==> config.mk <==
export PLATFORM = ihp-sg13g2
export DESIGN_NAME = ram_rr_arbiter_flat
export DESIGN_NICKNAME = d
export VERILOG_FILES = /design/src/rtl/ram_arb_pkg.sv /design/src/rtl/ram_rr_arbiter_if.sv /design/src/rtl/ram_sp_sync.sv /design/src/rtl/ram_rr_arbiter.sv /design/src/flat_wrapper.sv
export SDC_FILE = /design/constraint.sdc
export NUM_CORES = 1
export LEC_CHECK = 0
export BUFFER_PORTS_ARGS = -buffer_cell sg13g2_buf_2
export CAP_MARGIN = 20
export CELL_PAD_IN_SITES_DETAIL_PLACEMENT = 1
export CELL_PAD_IN_SITES_GLOBAL_PLACEMENT = 1
export CORE_MARGIN = 22
export CORE_UTILIZATION = 34
export CTS_BUF_LIST = sg13g2_buf_8
export DETAILED_ROUTE_END_ITERATION = 8
export MAX_ROUTING_LAYER = Metal4
export PLACE_DENSITY = 0.65
export SLEW_MARGIN = 20
export SYNTH_ARGS = -nofsm -noshare
export SYNTH_HDL_FRONTEND = slang
export SYNTH_SLANG_ARGS = --single-unit
==> constraint.sdc <==
create_clock -name clk -period 1.2 [get_ports clk]
set_clock_uncertainty 0.1 [all_clocks]
set_input_delay 0.12 -clock clk [delete_from_list [all_inputs] [get_ports clk]]
set_output_delay 0.12 -clock clk [all_outputs]
set_load 0.02 [all_outputs]
==> src/rtl/ram_arb_pkg.sv <==
`default_nettype none
// +------------------------------------------------------------------+
// | ram_arb_pkg : shared states and defaults for ram_rr_arbiter       |
// | rev 1.0                                                           |
// +------------------------------------------------------------------+
package ram_arb_pkg;

   localparam int AW_DEF = 2;
   localparam int DW_DEF = 4;

   typedef enum logic [1:0] {
      IDLE  = 2'b00,
      ISSUE = 2'b01,
      RDATA = 2'b10
   } arb_state_e;

endpackage : ram_arb_pkg
`default_nettype wire

==> src/rtl/ram_rr_arbiter_if.sv <==
`default_nettype none
// +------------------------------------------------------------------+
// | ram_rr_arbiter_if : requester-side bundle of the shared RAM port  |
// | rev 1.0                                                           |
// +------------------------------------------------------------------+
interface ram_rr_arbiter_if
   import ram_arb_pkg::*;
#(
   parameter int NREQ = 2,
   parameter int AW   = AW_DEF,
   parameter int DW   = DW_DEF
) ();

   logic [NREQ-1:0]    req;
   logic [NREQ-1:0]    we;
   logic [NREQ*AW-1:0] addr;
   logic [NREQ*DW-1:0] wdata;
   logic [NREQ-1:0]    gnt;
   logic [NREQ-1:0]    rvalid;
   logic [DW-1:0]      rdata;
   logic               busy;

   modport master (
      output req, we, addr, wdata,
      input  gnt, rvalid, rdata, busy
   );

   modport slave (
      input  req, we, addr, wdata,
      output gnt, rvalid, rdata, busy
   );

endinterface : ram_rr_arbiter_if
`default_nettype wire

==> src/rtl/ram_sp_sync.sv <==
`default_nettype none
// +------------------------------------------------------------------+
// | ram_sp_sync : single-port synchronous RAM, write or registered read|
// | rev 1.0                                                           |
// +------------------------------------------------------------------+
module ram_sp_sync
   import ram_arb_pkg::*;
#(
   parameter int AW = AW_DEF,
   parameter int DW = DW_DEF
) (
   input  wire logic          clk,
   input  wire logic          we,
   input  wire logic [AW-1:0] address,
   input  wire logic [DW-1:0] data_in,
   output logic      [DW-1:0] data_out
);

   logic [DW-1:0] mem [2**AW];

   // data_out holds its last value during writes
   always_ff @(posedge clk) begin
      if (we) begin
         mem[address] <= data_in;
      end else begin
         data_out <= mem[address];
      end
   end

endmodule : ram_sp_sync
`default_nettype wire

==> src/rtl/ram_rr_arbiter.sv <==
`default_nettype none
// +------------------------------------------------------------------+
// | ram_rr_arbiter : round-robin sharing of one single-port RAM       |
// | rev 1.0                                                           |
// +------------------------------------------------------------------+
module ram_rr_arbiter
   import ram_arb_pkg::*;
#(
   parameter int NREQ = 2,
   parameter int AW   = AW_DEF,
   parameter int DW   = DW_DEF
) (
   input  wire logic         clk,
   input  wire logic         rst,
   ram_rr_arbiter_if.slave   bus
);

   localparam int IDW = (NREQ > 2) ? 2 : 1;

   arb_state_e     state_q,   state_d;
   logic [IDW-1:0] rr_ptr_q,  rr_ptr_d;
   logic [IDW-1:0] id_q,      id_d;
   logic           we_q,      we_d;
   logic [AW-1:0]  addr_q,    addr_d;
   logic [DW-1:0]  wdata_q,   wdata_d;

   logic [NREQ-1:0] gnt_w;
   logic [NREQ-1:0] rvalid_w;
   logic [DW-1:0]   rdata_w;
   logic            busy_w;
   logic            ram_we_w;
   logic [DW-1:0]   ram_dout;
   logic [IDW-1:0]  win_w;

   // First requester at or above ptr, wrapping around
   function automatic logic [IDW-1:0] rr_pick(input logic [NREQ-1:0] r,
                                              input logic [IDW-1:0]  ptr);
      logic [IDW-1:0] pick;
      logic           found;
      int             j;
      pick  = ptr;
      found = 1'b0;
      for (int k = 0; k < NREQ; k++) begin
         j = (int'(ptr) + k) % NREQ;
         if (!found && r[j]) begin
            pick  = IDW'(j);
            found = 1'b1;
         end
      end
      return pick;
   endfunction

   always_ff @(posedge clk or posedge rst) begin
      if (rst) begin
         state_q  <= IDLE;
         rr_ptr_q <= '0;
         id_q     <= '0;
         we_q     <= 1'b0;
         addr_q   <= '0;
         wdata_q  <= '0;
      end else begin
         state_q  <= state_d;
         rr_ptr_q <= rr_ptr_d;
         id_q     <= id_d;
         we_q     <= we_d;
         addr_q   <= addr_d;
         wdata_q  <= wdata_d;
      end
   end

   always_comb begin
      state_d  = state_q;
      rr_ptr_d = rr_ptr_q;
      id_d     = id_q;
      we_d     = we_q;
      addr_d   = addr_q;
      wdata_d  = wdata_q;
      gnt_w    = '0;
      rvalid_w = '0;
      rdata_w  = '0;
      busy_w   = 1'b0;
      ram_we_w = 1'b0;
      win_w    = rr_pick(bus.req, rr_ptr_q);

      case (state_q)
         IDLE: begin
            if (|bus.req) begin
               id_d     = win_w;
               we_d     = bus.we[win_w];
               addr_d   = bus.addr[int'(win_w)*AW +: AW];
               wdata_d  = bus.wdata[int'(win_w)*DW +: DW];
               rr_ptr_d = (win_w == IDW'(NREQ-1)) ? '0 : win_w + 1'b1;
               state_d  = ISSUE;
            end
         end
         ISSUE: begin
            gnt_w    = NREQ'(1) << id_q;
            busy_w   = 1'b1;
            ram_we_w = we_q;
            state_d  = we_q ? IDLE : RDATA;
         end
         RDATA: begin
            rvalid_w = NREQ'(1) << id_q;
            rdata_w  = ram_dout;
            busy_w   = 1'b1;
            state_d  = IDLE;
         end
         default: begin
            state_d = IDLE;
         end
      endcase
   end

   // Address/data stay on the latched command; only we decides commit
   ram_sp_sync #(
      .AW (AW),
      .DW (DW)
   ) u_ram (
      .clk      (clk),
      .we       (ram_we_w),
      .address  (addr_q),
      .data_in  (wdata_q),
      .data_out (ram_dout)
   );

   assign bus.gnt    = gnt_w;
   assign bus.rvalid = rvalid_w;
   assign bus.rdata  = rdata_w;
   assign bus.busy   = busy_w;

endmodule : ram_rr_arbiter
`default_nettype wire

==> src/flat_wrapper.sv <==
// flat-port wrapper written by rule: the top's interface ports become plain ports
module ram_rr_arbiter_flat import ram_arb_pkg::*;
#(
   parameter int NREQ = 2,
   parameter int AW   = AW_DEF,
   parameter int DW   = DW_DEF
)
  (clk, rst, bus_req, bus_we, bus_addr, bus_wdata, bus_gnt, bus_rvalid, bus_rdata, bus_busy);
  ram_rr_arbiter_if #(.NREQ(NREQ), .AW(AW), .DW(DW)) bus_i ();
  input  wire logic clk;
  input  wire logic rst;
  input wire logic [$bits(bus_i.req)-1:0] bus_req;
  input wire logic [$bits(bus_i.we)-1:0] bus_we;
  input wire logic [$bits(bus_i.addr)-1:0] bus_addr;
  input wire logic [$bits(bus_i.wdata)-1:0] bus_wdata;
  output wire logic [$bits(bus_i.gnt)-1:0] bus_gnt;
  output wire logic [$bits(bus_i.rvalid)-1:0] bus_rvalid;
  output wire logic [$bits(bus_i.rdata)-1:0] bus_rdata;
  output wire logic [$bits(bus_i.busy)-1:0] bus_busy;
  assign bus_i.req = bus_req;
  assign bus_i.we = bus_we;
  assign bus_i.addr = bus_addr;
  assign bus_i.wdata = bus_wdata;
  assign bus_gnt = bus_i.gnt;
  assign bus_rvalid = bus_i.rvalid;
  assign bus_rdata = bus_i.rdata;
  assign bus_busy = bus_i.busy;
  ram_rr_arbiter #(.NREQ(NREQ), .AW(AW), .DW(DW)) u_core (.clk(clk), .rst(rst), .bus(bus_i));
endmodule
; ---- Yosys cells after proc, flatten, opt, wreduce, memory -nomap -nowiden
; Memories as Yosys holds them, arrays and structs flattened. A register that Yosys moved wholly into a read port is not among the register bits.
; Index checks and enable logic that the tools add are counted.
[totals]
romBits = 0
out_inout_bits = 9
n_memories = 1
ramBits = 16
latchBits = 0
register_bits = 11
[mem_list]
columns = name, words, word_bits, rd, rd_ports_with_merged_regs, wr, line
row1 = u_core.u_ram.mem, 4, 4, 1, 1, 1, ram_sp_sync.sv:19  ; logic [DW-1:0] mem [2**AW];
[op_classes]
reduce_logical = 7
eq_ne = 3
div = 0
addsub = 2
n_shift = 3
n_mul = 0
order_cmp = 3
bitwise_logic = 1
n_mux = 20
[ops]
columns = op, count
row1 = 1-bit 2-to-1 mux, 14
row2 = 2-bit 2-to-1 mux, 4
row3 = 8-bit by 4-bit indexed part select with 4-bit output, 1
row4 = 1-bit by 2-bit less-than comparator with 1-bit output (second input constant), 2
row5 = 4-bit 2-to-1 mux, 1
row6 = 2-bit case mux with 2 select lines, 1
row7 = 2-bit OR reduction, 2
row8 = 4-bit by 3-bit indexed part select with 2-bit output, 1
row9 = 2-bit by 3-bit less-than comparator with 1-bit output (second input constant), 1
row10 = 1-bit adder (second input constant), 2
row11 = 2-bit by 1-bit equality test with 1-bit output (second input constant), 1
row12 = 2-bit equality test (second input constant), 1
row13 = 1-bit zero test, 2
row14 = 2-bit zero test, 1
row15 = 2-bit by 1-bit inequality test with 1-bit output (second input constant), 1
row16 = 2-bit AND reduction, 1
row17 = 1-bit by 1-bit << shifter with 2-bit output (first input constant), 1
row18 = 1-bit bitwise AND (first input constant), 1
row19 = 1-bit logical AND, 1

; ---- Logic depth before layout (Yosys ltp)
; Gate-level depths: netlist of the first run.
[depth]
ltp_word = 9
depth_mapped = 5
depth_no_buf = 4

; ---- Hierarchy
; Synthesis of the first run repeated with hierarchy kept, for this count alone.
[unflattened]
hier_cells = 140
area_unflattened_um2 = 2850.4
[modules_own_cells]
columns = module, cells_per_inst, area_each_um2, n_inst
row1 = ram_sp_sync, 70, 1714.6, 1
row2 = ram_rr_arbiter, 70, 1135.8, 1

; ---- Worst setup path before layout of the first run
; No wires, ideal clock.
[synth_path]
path_kind = reg-to-reg
start = reg u_core.state_q[0]
end = mem u_core.u_ram.mem[0][0] (netlist name)
path_stages_with_launch = 5
arrival_time_ns = 0.816
setup_ns = 0.122
slack_ns = 0.163
period_less_slack_ns = 1.037
cell_sequence = dfrbpq_1 -> nor2b_2 -> nand2_2 -> nor3_2 -> mux2_1
[synth_via]
elab_chain_cells = 4
[synth_rtl]
columns = item, line
row1 = "start, declared", ram_rr_arbiter.sv:20  ; arb_state_e state_q, state_d;
row2 = "start signal, assigned", ram_rr_arbiter.sv:62  ; state_q <= state_d;
row3 = 2-bit by 1-bit equality test with 1-bit output, ram_rr_arbiter.sv:85  ; case (state_q)
row4 = 1-bit 2-to-1 mux, ram_rr_arbiter.sv:85
row5 = 1-bit 2-to-1 mux, ram_sp_sync.sv:23  ; if (we) begin
row6 = 1-bit 2-to-1 mux (implied by the code), ram_sp_sync.sv:24  ; mem[address] <= data_in;
row7 = "end, declared", ram_sp_sync.sv:19
; No other way between the ends.

; ---- Worst setup path after layout of the first run
; Same ends and word-level chain as after synthesis.

==> results.cfg, run 1 <==
[status]
status = completed

[route]
firstDrtPassIters = 4
dr_total_vias = 1007
per_cell_routed_wire_length_um = 26.7
vias_per_cell = 5.59
drt_iter0_drc = 49
post-route-drc-count = 0
routed_wl_um = 4810
route.antenna.remaining_nets = 0

[setup_path]
critPathMaxStageDelay_ns = 0.22
worst-endpoint-required_ns = 1.15
timing.critical_path.to_type = flip-flop
worstRegToRegCells = 5
worst_ep_arrival_time_ns = 1.06
startpoint_to_endpoint_class_of_the_critical_path = flip-flop to flip-flop
worst_setup_path_start_kind = flip-flop
crit_slowest_cell = dfrbpq_1
critical_path.max_fanout = 5
crit_chain = nor2b_2 -> nand2_2 -> nor3_2 -> buf_8 -> mux2_1

[yosys]
synth-seq-cells = 31
synth-warning-count = 1
synth_comb_area_leader = multiplexers
synth_cell_types = 20
mappedNetlistArea_sq_um = 2600
post_synth_xor_area_fraction_pct = 0
synth_top_cells_by_area = dfrbpq_1 (58%), mux2_1 (14%), mux4_1 (5.9%)
synthesis.instances = 119
post_synthesis_compound_gate_area_fraction_pct = 7.24
most_common_flop_cell_mapped_by_yosys = dfrbpq_1
fraction_of_the_yosys_area_taken_by_sequential_cells_pct = 58.4
synthSimpleGateAreaFrac_pct = 10.9
synth.mux.area_fraction_pct = 19.8
synth_top_cell_by_area = dfrbpq_1
synthTopCellsByCount = dfrbpq_1 (31), mux2_1 (20), inv_1 (9), nand2_1 (9), a21oi_1 (8)
synth_top_area_share_pct = 58.4
synthesis.area_per_instance_sq_um = 21.9
top_count_cell_post_synth = dfrbpq_1

[flow_run]
max_cap_viols = 0

[power]
cell_pwr_density_nw_per_um2 = 1350
internal_power_mw = 3.38
power_frac_clock_pct = 19.0
p_switching_mw = 1.04
proportion_of_total_power_due_to_net_switching_pct = 23.6
leakagePower_nw = 254
combPwrFrac_pct = 27.1
sequentialPowerShare_pct = 53.9
maximum_vdd_drop_uv = 5120

[clock_network]
cts_tree = done
htree_num_levels = 3
ctsRootBufferMaster = buf_8
clock_transition_at_path_regs_ns = 0.02
numClockSinks = 31
cts_buffers = 9
clock_latency_ns = 0.17
clock_tree_buffer_depth = 2

[floorplan]
die-area_sq_um = 17300
tap-cell-count = 0
io_pins = 27
fp-row-count = 22
floorplan.initialDensity_pct = 35.8
fp.dieH_um = 131
floorplan.core_area_sq_um = 7260
die_w_um = 131

[timing]
rsz_0062_raised_after_global_routing = no
post-route-min-period_ns = 1.11
final_min_period_over_clock_period_pct = 92.5
max_freq_ghz = 0.901
timing.final.setup_violations = 0
number_of_max_slew_violations_in_the_final_report = 0
finalHoldViolations = 0
worstMarginPinSlew_ns = 0.358
setup_tns_ns = 0
relSlewSlack_pct = 85.7
fanout_violations = 0

[global_routing]
grt.overflow.total = 0
global_route.usage.total_pct = 5.73
vias_in_the_first_global_route = 1137
grt_start_max_net_pins = 9
grt_first_pass_wirelength_um = 7520
grt_antenna_before_repair = 0

[finish]
multi_input_comb_area_sq_um = 992
total_of_fill_cells_in_the_finished_design = 483
sequential_cell_area_sq_um = 1520
layout.cells.non_filler = 180
nets = 199
share_of_final_layout_standard_cells_stronger_than_drive_strength_1_pct = 26.1
antenna_cells_inserted = 0
area.growth.synth_to_final_pct = 26.5

[placement]
dpl.cell_count = 168
gpl.final_weighted_congestion = 0.636
number_of_buffers_added_on_ports = 26
detailed_place_hpwl_um = 3770

[hold_path]
hold_path_depth = 3
worstHoldPathType = primary input to flip-flop
## cells by family (layout without fill, tap and decap cells)
| family | after synthesis | count (layout) |
|---|---|---|
| DFF | 31 | 31 |
| and+or+nand+nor | 30 | 30 |
| muxes | 24 | 24 |
| AOI/OAI and AO/OA | 19 | 19 |
| buffers and inverters | 14 | 56 |
| other | 1 | 20 |
## power by group through the flow
stage | Clock (mW) | Combinational, mW | Sequential [mW]
floorplan | 0 | 0.935 | 2.28
global route | 0.905 | 1.30 | 2.46
detailed placement | 0 | 1.18 | 2.41
finish | 0.842 | 1.20 | 2.39
global placement | 0 | 1.15 | 2.40
CTS | 0.861 | 1.19 | 2.40
## worst paths after layout
path | slack [ns] | endpoint | start
setup / recovery | 0.09 | u_core.u_ram.mem[0][0] | u_core.state_q[0]
hold / removal | 0.02 | u_core.we_q | bus_we[0]
setup reg to reg | 0.09 | u_core.u_ram.mem[0][0] | u_core.state_q[0]
hold reg to reg | 0.18 | u_core.state_q[1] | u_core.we_q
max in group asynchronous | 0.57 | u_core.state_q[1] | rst
min in group asynchronous | 0.13 | u_core.wdata_q[0] | rst
## cell type report
type / instances / share of cell area (%)
Sequential cell: 31 / 46.1
Multi-Input combinational cell: 73 / 30.2
Timing Repair Buffer: 37 / 11.2
Clock buffer: 9 / 6.45
Tie cell: 20 / 4.41
Inverter: 9 / 1.49
Clock inverter: 1 / 0.165
## layout by cell type, fill, tap and decap left out, types with 3 or more instances in the layout
| cell | n |
|---|---|
| nor2_1 | 3 |
| buf_8 | 12 |
| buf_2 | 28 |
| mux4_1 | 4 |
| buf_1 | 6 |
| a21oi_1 | 8 |
| nand2_1 | 9 |
| tiehi | 20 |
| and2_1 | 6 |
| nor3_2 | 4 |
| inv_1 | 10 |
| dfrbpq_1 | 31 |
| o21ai_1 | 3 |
| mux2_1 | 20 |
| a22oi_1 | 7 |
## state kept, by name (all words and copies together) (netlist names)
| name | count |
|---|---|
| u_core.wdata_q | 4 |
| u_core.state_q | 2 |
| u_core.id_q | 1 |
| u_core.we_q | 1 |
| u_core.u_ram.data_out | 4 |
| u_core.rr_ptr_q | 1 |
| u_core.u_ram.mem | 16 |
| u_core.addr_q | 2 |
## routing by layer
| layer | wire length [um] | track usage (%) | vias up | share of wire, % |
|---|---|---|---|---|
| Metal2 | 2770 | 10.6 | 450 | 58 |
| Metal5 | 0 | - | - | 0 |
| Metal3 | 1990 | 6.41 | 12 | 41 |
| Metal1 | - | - | 545 | - |
| Metal4 | 48 | 0 | 0 | 1.0 |
## what timing repair did
| action | CTS | global route |
|---|---|---|
| resized for setup | 0 | 1 |
| endpoints found under the hold margin | 0 | 0 |
| setup endpoints to repair | 0 | 9 |
| setup buffers | 0 | 2 |
| hold buffers | 0 | 0 |
## worst max-delay path: cells and delay by family (launching register included)
family	cells	cell delay, ns
AND/OR/NAND/NOR	3	0.40
flip-flops	1	0.22
multiplexers	1	0.15
buffers and inverters	1	0.11
## stage by stage
stage | util [%] | cell area (sq um) | total power [mW] | hold slack, ns | worst slack (ns)
after floorplan | - | 2740 | 3.21 | 0.124 | 0.163
after global placement | 41.6 | 3020 | 3.55 | 0.175 | 0.0685
after detailed placement | 41.6 | 3020 | 3.59 | 0.176 | 0.0580
after CTS | 44.6 | 3240 | 4.45 | 0.0143 | 0.0348
after global routing | 45.3 | 3290 | 4.67 | 0.0106 | 0.0122
final | 45.3 | 3290 | 4.43 | 0.0211 | 0.0904
Note: power is estimated with default switching activity, not from simulation.
==> run 2: changes to the inputs <==
Settings changed: PLACE_DENSITY 0.65 to 0.64, SYNTH_HIERARCHICAL set to 1.
==> results.cfg, run 2 <==
[global_routing]
grt_antenna_before_repair = 0
use_metal4_pct = 0
globalRoutemetal2Util_pct = 10.5
grt.overflow.total = 0
grt_start_max_net_pins = 9
grt_util_metal3_pct = 6.94
grt_first_pass_wirelength_um = 8160
vias_in_the_first_global_route = 1307
busiest_layer = Metal2
global_route.usage.total_pct = 5.92

[route]
firstDrtPassIters = 4
routed_wl_um = 5220
dr_total_vias = 1163
vias_per_cell = 5.76
per_cell_routed_wire_length_um = 25.9
drt_iter0_drc = 51
post-route-drc-count = 0
route.antenna.remaining_nets = 0

[timing]
final_min_period_over_clock_period_pct = 94.3
setup_tns_ns = 0
rsz_0062_raised_after_global_routing = no
relSlewSlack_pct = 90.5
max_freq_ghz = 0.884
worstMarginPinSlew_ns = 0.239
finalHoldViolations = 0
post-route-min-period_ns = 1.13
fanout_violations = 0
timing.final.setup_violations = 0
number_of_max_slew_violations_in_the_final_report = 0

[floorplan]
fp-row-count = 24
floorplan.initialDensity_pct = 34.5
io_pins = 27
tap-cell-count = 0
die-area_sq_um = 18400
floorplan.core_area_sq_um = 8270
die_w_um = 136
fp.dieH_um = 136

[clock_network]
numClockSinks = 31
htree_num_levels = 3
clock_latency_ns = 0.17
clock_tree_buffer_depth = 2
clock_transition_at_path_regs_ns = 0.02
cts_buffers = 9
cts_hold_buf = 0
ctsRootBufferMaster = buf_8
cts_tree = done

[finish]
largest_register_ffs = 16
final_common_cell = dfrbpq_1
layout.cells.non_filler = 202
reg.largest.list = u_core/u_ram/mem x16, u_core/u_ram/data_out x4, u_core/wdata_q x4
area.growth.synth_to_final_pct = 19.6
nets = 221
leading_cell_types_in_the_layout_fill_and_taps_excluded = dfrbpq_1 (30), buf_2 (26), tiehi (20)
registers.top_by_ff_count = u_core/u_ram/mem
antenna_cells_inserted = 0
share_of_final_layout_standard_cells_stronger_than_drive_strength_1_pct = 27.2

[power]
maximum_vdd_drop_uv = 7800
leakagePower_nw = 306
cell_pwr_density_nw_per_um2 = 1310

[placement]
number_of_buffers_added_on_ports = 26
detailed_place_hpwl_um = 4290
dpl.cell_count = 190
gpl.final_weighted_congestion = 0.672

[yosys]
most_common_flop_cell_mapped_by_yosys = dfrbpq_1
synth-warning-count = 5
synthTopCellsByCount = dfrbpq_1 (31), mux2_1 (16), nand4_1 (14)
synth_cell_types = 20
synthesis.area_per_instance_sq_um = 20.4
synth_top_cells_by_area = dfrbpq_1 (53%), mux2_1 (10%), mux2_2 (5.6%)
fraction_of_the_yosys_area_taken_by_sequential_cells_pct = 53.3
synth_top_cell_by_area = dfrbpq_1
synth_top_area_share_pct = 53.3
mappedNetlistArea_sq_um = 2850
top_count_cell_post_synth = dfrbpq_1
synthesis.instances = 140
synth-seq-cells = 31

[setup_path]
critPathMaxStageDelay_ns = 0.22
worst_setup_path_start_kind = flip-flop
startpoint_to_endpoint_class_of_the_critical_path = flip-flop to flip-flop
crit_chain = nand2b_1 -> nor2_2 -> buf_1 -> nand3_1 -> mux2_1
worst-endpoint-required_ns = 1.15
timing.critical_path.to_type = flip-flop
critical_path.max_fanout = 4
crit_slowest_cell = nand3_1
worst_ep_arrival_time_ns = 1.08

[status]
status = completed

[hold_path]
worstHoldPathType = primary input to flip-flop

[flow_run]
max_cap_viols = 0
[run 2: cell types whose count changed after synthesis, sizes merged, moves of 2 or more]
cell | before | now
a21oi | 8 | 0
a22oi | 7 | 0
inv | 9 | 6
mux2 | 20 | 24
mux4 | 4 | 0
nand2 | 10 | 1
nand2b | 2 | 8
nand3 | 0 | 11
nand4 | 0 | 14
nor2 | 3 | 11
nor2b | 4 | 1
nor3 | 4 | 6
o21ai | 3 | 13
[run 2: power by group]
part           total (mW)  internal (mW)  switching, mW
registers            2.35           2.11          0.239
logic                1.28          0.676          0.605
clock network       0.831          0.550          0.281
[run 2: worst max-delay path: cells and delay by family (launching register included)]
family / cells / cell delay [ns]
buf+inv: 1 / 0.09
mux: 1 / 0.19
flops: 1 / 0.20
simple gates: 3 / 0.44
[run 2: cell families after synthesis]
kind of cell	share of synthesized area, %
AOI/OAI and AO/OA	4.14
muxes	15.8
buffers and inverters	6.56
other	0.255
DFF	53.3
and+or+nand+nor	20.0
[run 2: metal layers]
layer	wire length, um	share of wire (%)
Metal5	0	0
Metal4	55	1.1
Metal2	2860	55
Metal3	2310	44
[run 2: per-stage QoR]
step | worst slack [ns] | instance area (sq um) | utilization (%) | hold slack, ns | total power [mW]
3_5_place_dp | 0.0507 | 3170 | 38.3 | 0.176 | 3.63
2_1_floorplan | 0.0573 | 2990 | - | 0.143 | 3.35
6_report | 0.0687 | 3410 | 41.2 | 0.0417 | 4.46
5_1_grt | 0.0257 | 3410 | 41.2 | 0.0375 | 4.70
4_1_cts | 0.0216 | 3380 | 40.9 | 0.0390 | 4.48
3_3_place_gp | 0.0824 | 3170 | 38.3 | 0.167 | 3.58
[run 2: layout make-up]
type	instances	area (sq um)
Timing Repair Buffer	39	347
Clock inverter	1	5.44
Sequential cell	31	1520
Clock buffer	9	212
Fill cell	570	4860
Multi-Input combinational cell	96	1140
Tie cell	20	145
Inverter	6	34.5
[run 2: final timing paths]
check,start,slack (ns),end,cells after the start
worst min register to register,u_core/we_q,0.17,u_core/state_q[1],1
min in group asynchronous,rst,0.12,u_core/state_q[0],2
worst max register to register,u_core/state_q[1],0.07,u_core/u_ram/mem[3][1],5
worst max-delay path,u_core/state_q[1],0.07,u_core/u_ram/mem[3][1],5
max in group asynchronous,rst,0.59,u_core/wdata_q[0],3
worst min-delay path,bus_wdata[6],0.04,u_core/wdata_q[2],3
[run 2: what timing repair did]
item	CTS	global route
resized for setup	0	4
setup buffers	0	2
endpoints found under the setup margin	0	22
==> run 3: changes to the inputs <==
Settings changed: CAP_MARGIN 20 to 10, SETUP_SLACK_MARGIN set to 0.1.
==> results.cfg, run 3 (same netlist as run 2, synthesis figures left out) <==
[flow_run]
max_cap_viols = 0

[finish]
antenna_cells_inserted = 0
registers.top_by_ff_count = u_core/u_ram/mem
utilization_pct = 42.0
leading_cell_types_in_the_layout_fill_and_taps_excluded = buf_2 (30), dfrbpq_1 (29), tiehi (20)
reg.largest.list = u_core/u_ram/mem x16, u_core/u_ram/data_out x4, u_core/wdata_q x4
share_of_final_layout_standard_cells_stronger_than_drive_strength_1_pct = 29.3
total_of_fill_cells_in_the_finished_design = 577
final_common_cell = buf_2
nets = 227
finish.instance_area_sq_um = 3480
largest_register_ffs = 16
area.growth.synth_to_final_pct = 22.0

[global_routing]
grt_start_max_net_pins = 9
grt_antenna_before_repair = 0
vias_in_the_first_global_route = 1290
global_route.usage.total_pct = 6.08
grt.overflow.total = 0
grt_first_pass_wirelength_um = 8360

[setup_path]
critPathMaxStageDelay_ns = 0.20
worstRegToRegCells = 7
worst_r2r_startpoint = u_core/state_q[1]
cp_common_cell = nand2b_1
timing.critical_path.to_type = flip-flop
regToRegEndpoint = u_core/u_ram/data_out[2]
worst_ep_arrival_time_ns = 1.10
worst_setup_path_start_kind = flip-flop
cp-startpoint = u_core/state_q[1]
worst-path-buf-inv = 2
crit_chain = nand2b_1 -> nor2_2 -> buf_1 -> buf_8 -> nand2b_1 -> o21ai_1 -> nor2_1
critical_path.max_fanout = 5
critPathTopFamily = simple AND/OR/NAND/NOR gates
ff2ff_setup_slack_ns = 0.05
worst-endpoint-required_ns = 1.14
startpoint_to_endpoint_class_of_the_critical_path = flip-flop to flip-flop
crit_slowest_cell = dfrbpq_2

[timing]
worstMarginPinSlew_ns = 0.216
final_min_period_over_clock_period_pct = 96.2
relSlewSlack_pct = 91.4
timing.final.setup_violations = 0
number_of_max_slew_violations_in_the_final_report = 0
post-route-min-period_ns = 1.15
rsz_0062_raised_after_global_routing = yes
fanout_violations = 0
max_freq_ghz = 0.866
finalHoldViolations = 0

[route]
post-route-drc-count = 0
per_cell_routed_wire_length_um = 26.9
vias_per_cell = 5.68
drt_iter0_drc = 67
firstDrtPassIters = 4
routed_wl_um = 5590
dr_total_vias = 1181
route.antenna.remaining_nets = 0

[placement]
number_of_buffers_added_on_ports = 26
detailed_place_hpwl_um = 4260
gpl.final_weighted_congestion = 0.662
postPlaceCellArea_sq_um = 3160

[floorplan]
tap-cell-count = 0
io_pins = 27
die-area_sq_um = 18400
fp-row-count = 24
floorplan.initialDensity_pct = 34.5
floorplan.core_area_sq_um = 8270
die_w_um = 136
fp.dieH_um = 136

[clock_network]
cts_buffers = 9
clock_tree_buffer_depth = 2
clock_latency_ns = 0.17
htree_num_levels = 3
cts_hold_buf = 0
cts_tree = done
ctsRootBufferMaster = buf_8
clock_transition_at_path_regs_ns = 0.02
numClockSinks = 31

[hold_path]
worstHoldPathType = primary input to flip-flop
hold_path_depth = 3
hold_path.startpoint = bus_wdata[5]
worstHoldEndpoint = u_core/wdata_q[1]

[power]
leakagePower_nw = 301
cell_pwr_density_nw_per_um2 = 1310
maximum_vdd_drop_uv = 5360

[status]
status = completed
## run 3: layer usage
| layer | GRT usage, % | vias up | wire (um) | part of all wire [%] |
|---|---|---|---|---|
| Metal1 | - | 641 | - | - |
| Metal2 | 11.0 | 534 | 3180 | 57 |
| Metal3 | 6.96 | 6 | 2400 | 43 |
| Metal4 | 0 | 0 | 11 | 0.20 |
| Metal5 | - | - | 0 | 0 |
## run 3: what timing repair did
action / 4_1_cts / 5_1_grt
resized for setup: 1 / 6
pin swaps: 3 / 3
gates cloned: 0 / 0
endpoints found under the setup margin: 15 / 27
setup buffers: 6 / 3
## run 3: final cells by class
| type | count | area [sq um] | share of cell area, % |
|---|---|---|---|
| clock buffers | 9 | 212 | 6.10 |
| clock inverters | 1 | 5.44 | 0.156 |
| inverters | 6 | 34.5 | 0.991 |
| multi-input cells | 96 | 1140 | 32.9 |
| flip-flops and latches | 31 | 1520 | 43.8 |
| tie cells | 20 | 145 | 4.17 |
| repair buffers | 45 | 414 | 11.9 |
## run 3: worst max-delay path by stage
stage                                     endpoint  slack [ns]  cells after the start
after CTS                             bus_rdata[2]        0.06                      3
after detailed placement    u_core/u_ram/mem[1][1]        0.05                      5
after global routing      u_core/u_ram/data_out[1]      -0.007                      7
final                     u_core/u_ram/data_out[2]        0.05                      7
after global placement      u_core/u_ram/mem[1][2]        0.09                      5
after floorplan             u_core/u_ram/mem[3][0]        0.11                      5
## run 3: through the flow
step | setup TNS [ns] | instances | total power [mW] | setup WS, ns | hold slack, ns
2_1_floorplan | 0 | 159 | 3.35 | 0.110 | 0.143
3_3_place_gp | 0 | 189 | 3.58 | 0.0946 | 0.169
3_5_place_dp | 0 | 189 | 3.63 | 0.0539 | 0.177
4_1_cts | 0 | 205 | 4.53 | 0.0606 | 0.0386
5_1_grt | -0.0127 | 208 | 4.77 | -0.00708 | 0.0473
6_report | 0 | 208 | 4.54 | 0.0454 | 0.0454
## run 3: where the power goes
| group | total (mW) | internal, mW | switching (mW) |
|---|---|---|---|
| clock network | 0.845 | 0.551 | 0.294 |
| registers | 2.37 | 2.11 | 0.260 |
| logic | 1.33 | 0.710 | 0.616 |
| total | 4.54 | 3.37 | 1.17 |
## run 3: worst min-delay path, delay by kind of cell
kind	cells	cell delay, ns
buf+inv	1	0.06
simple gates	2	0.09
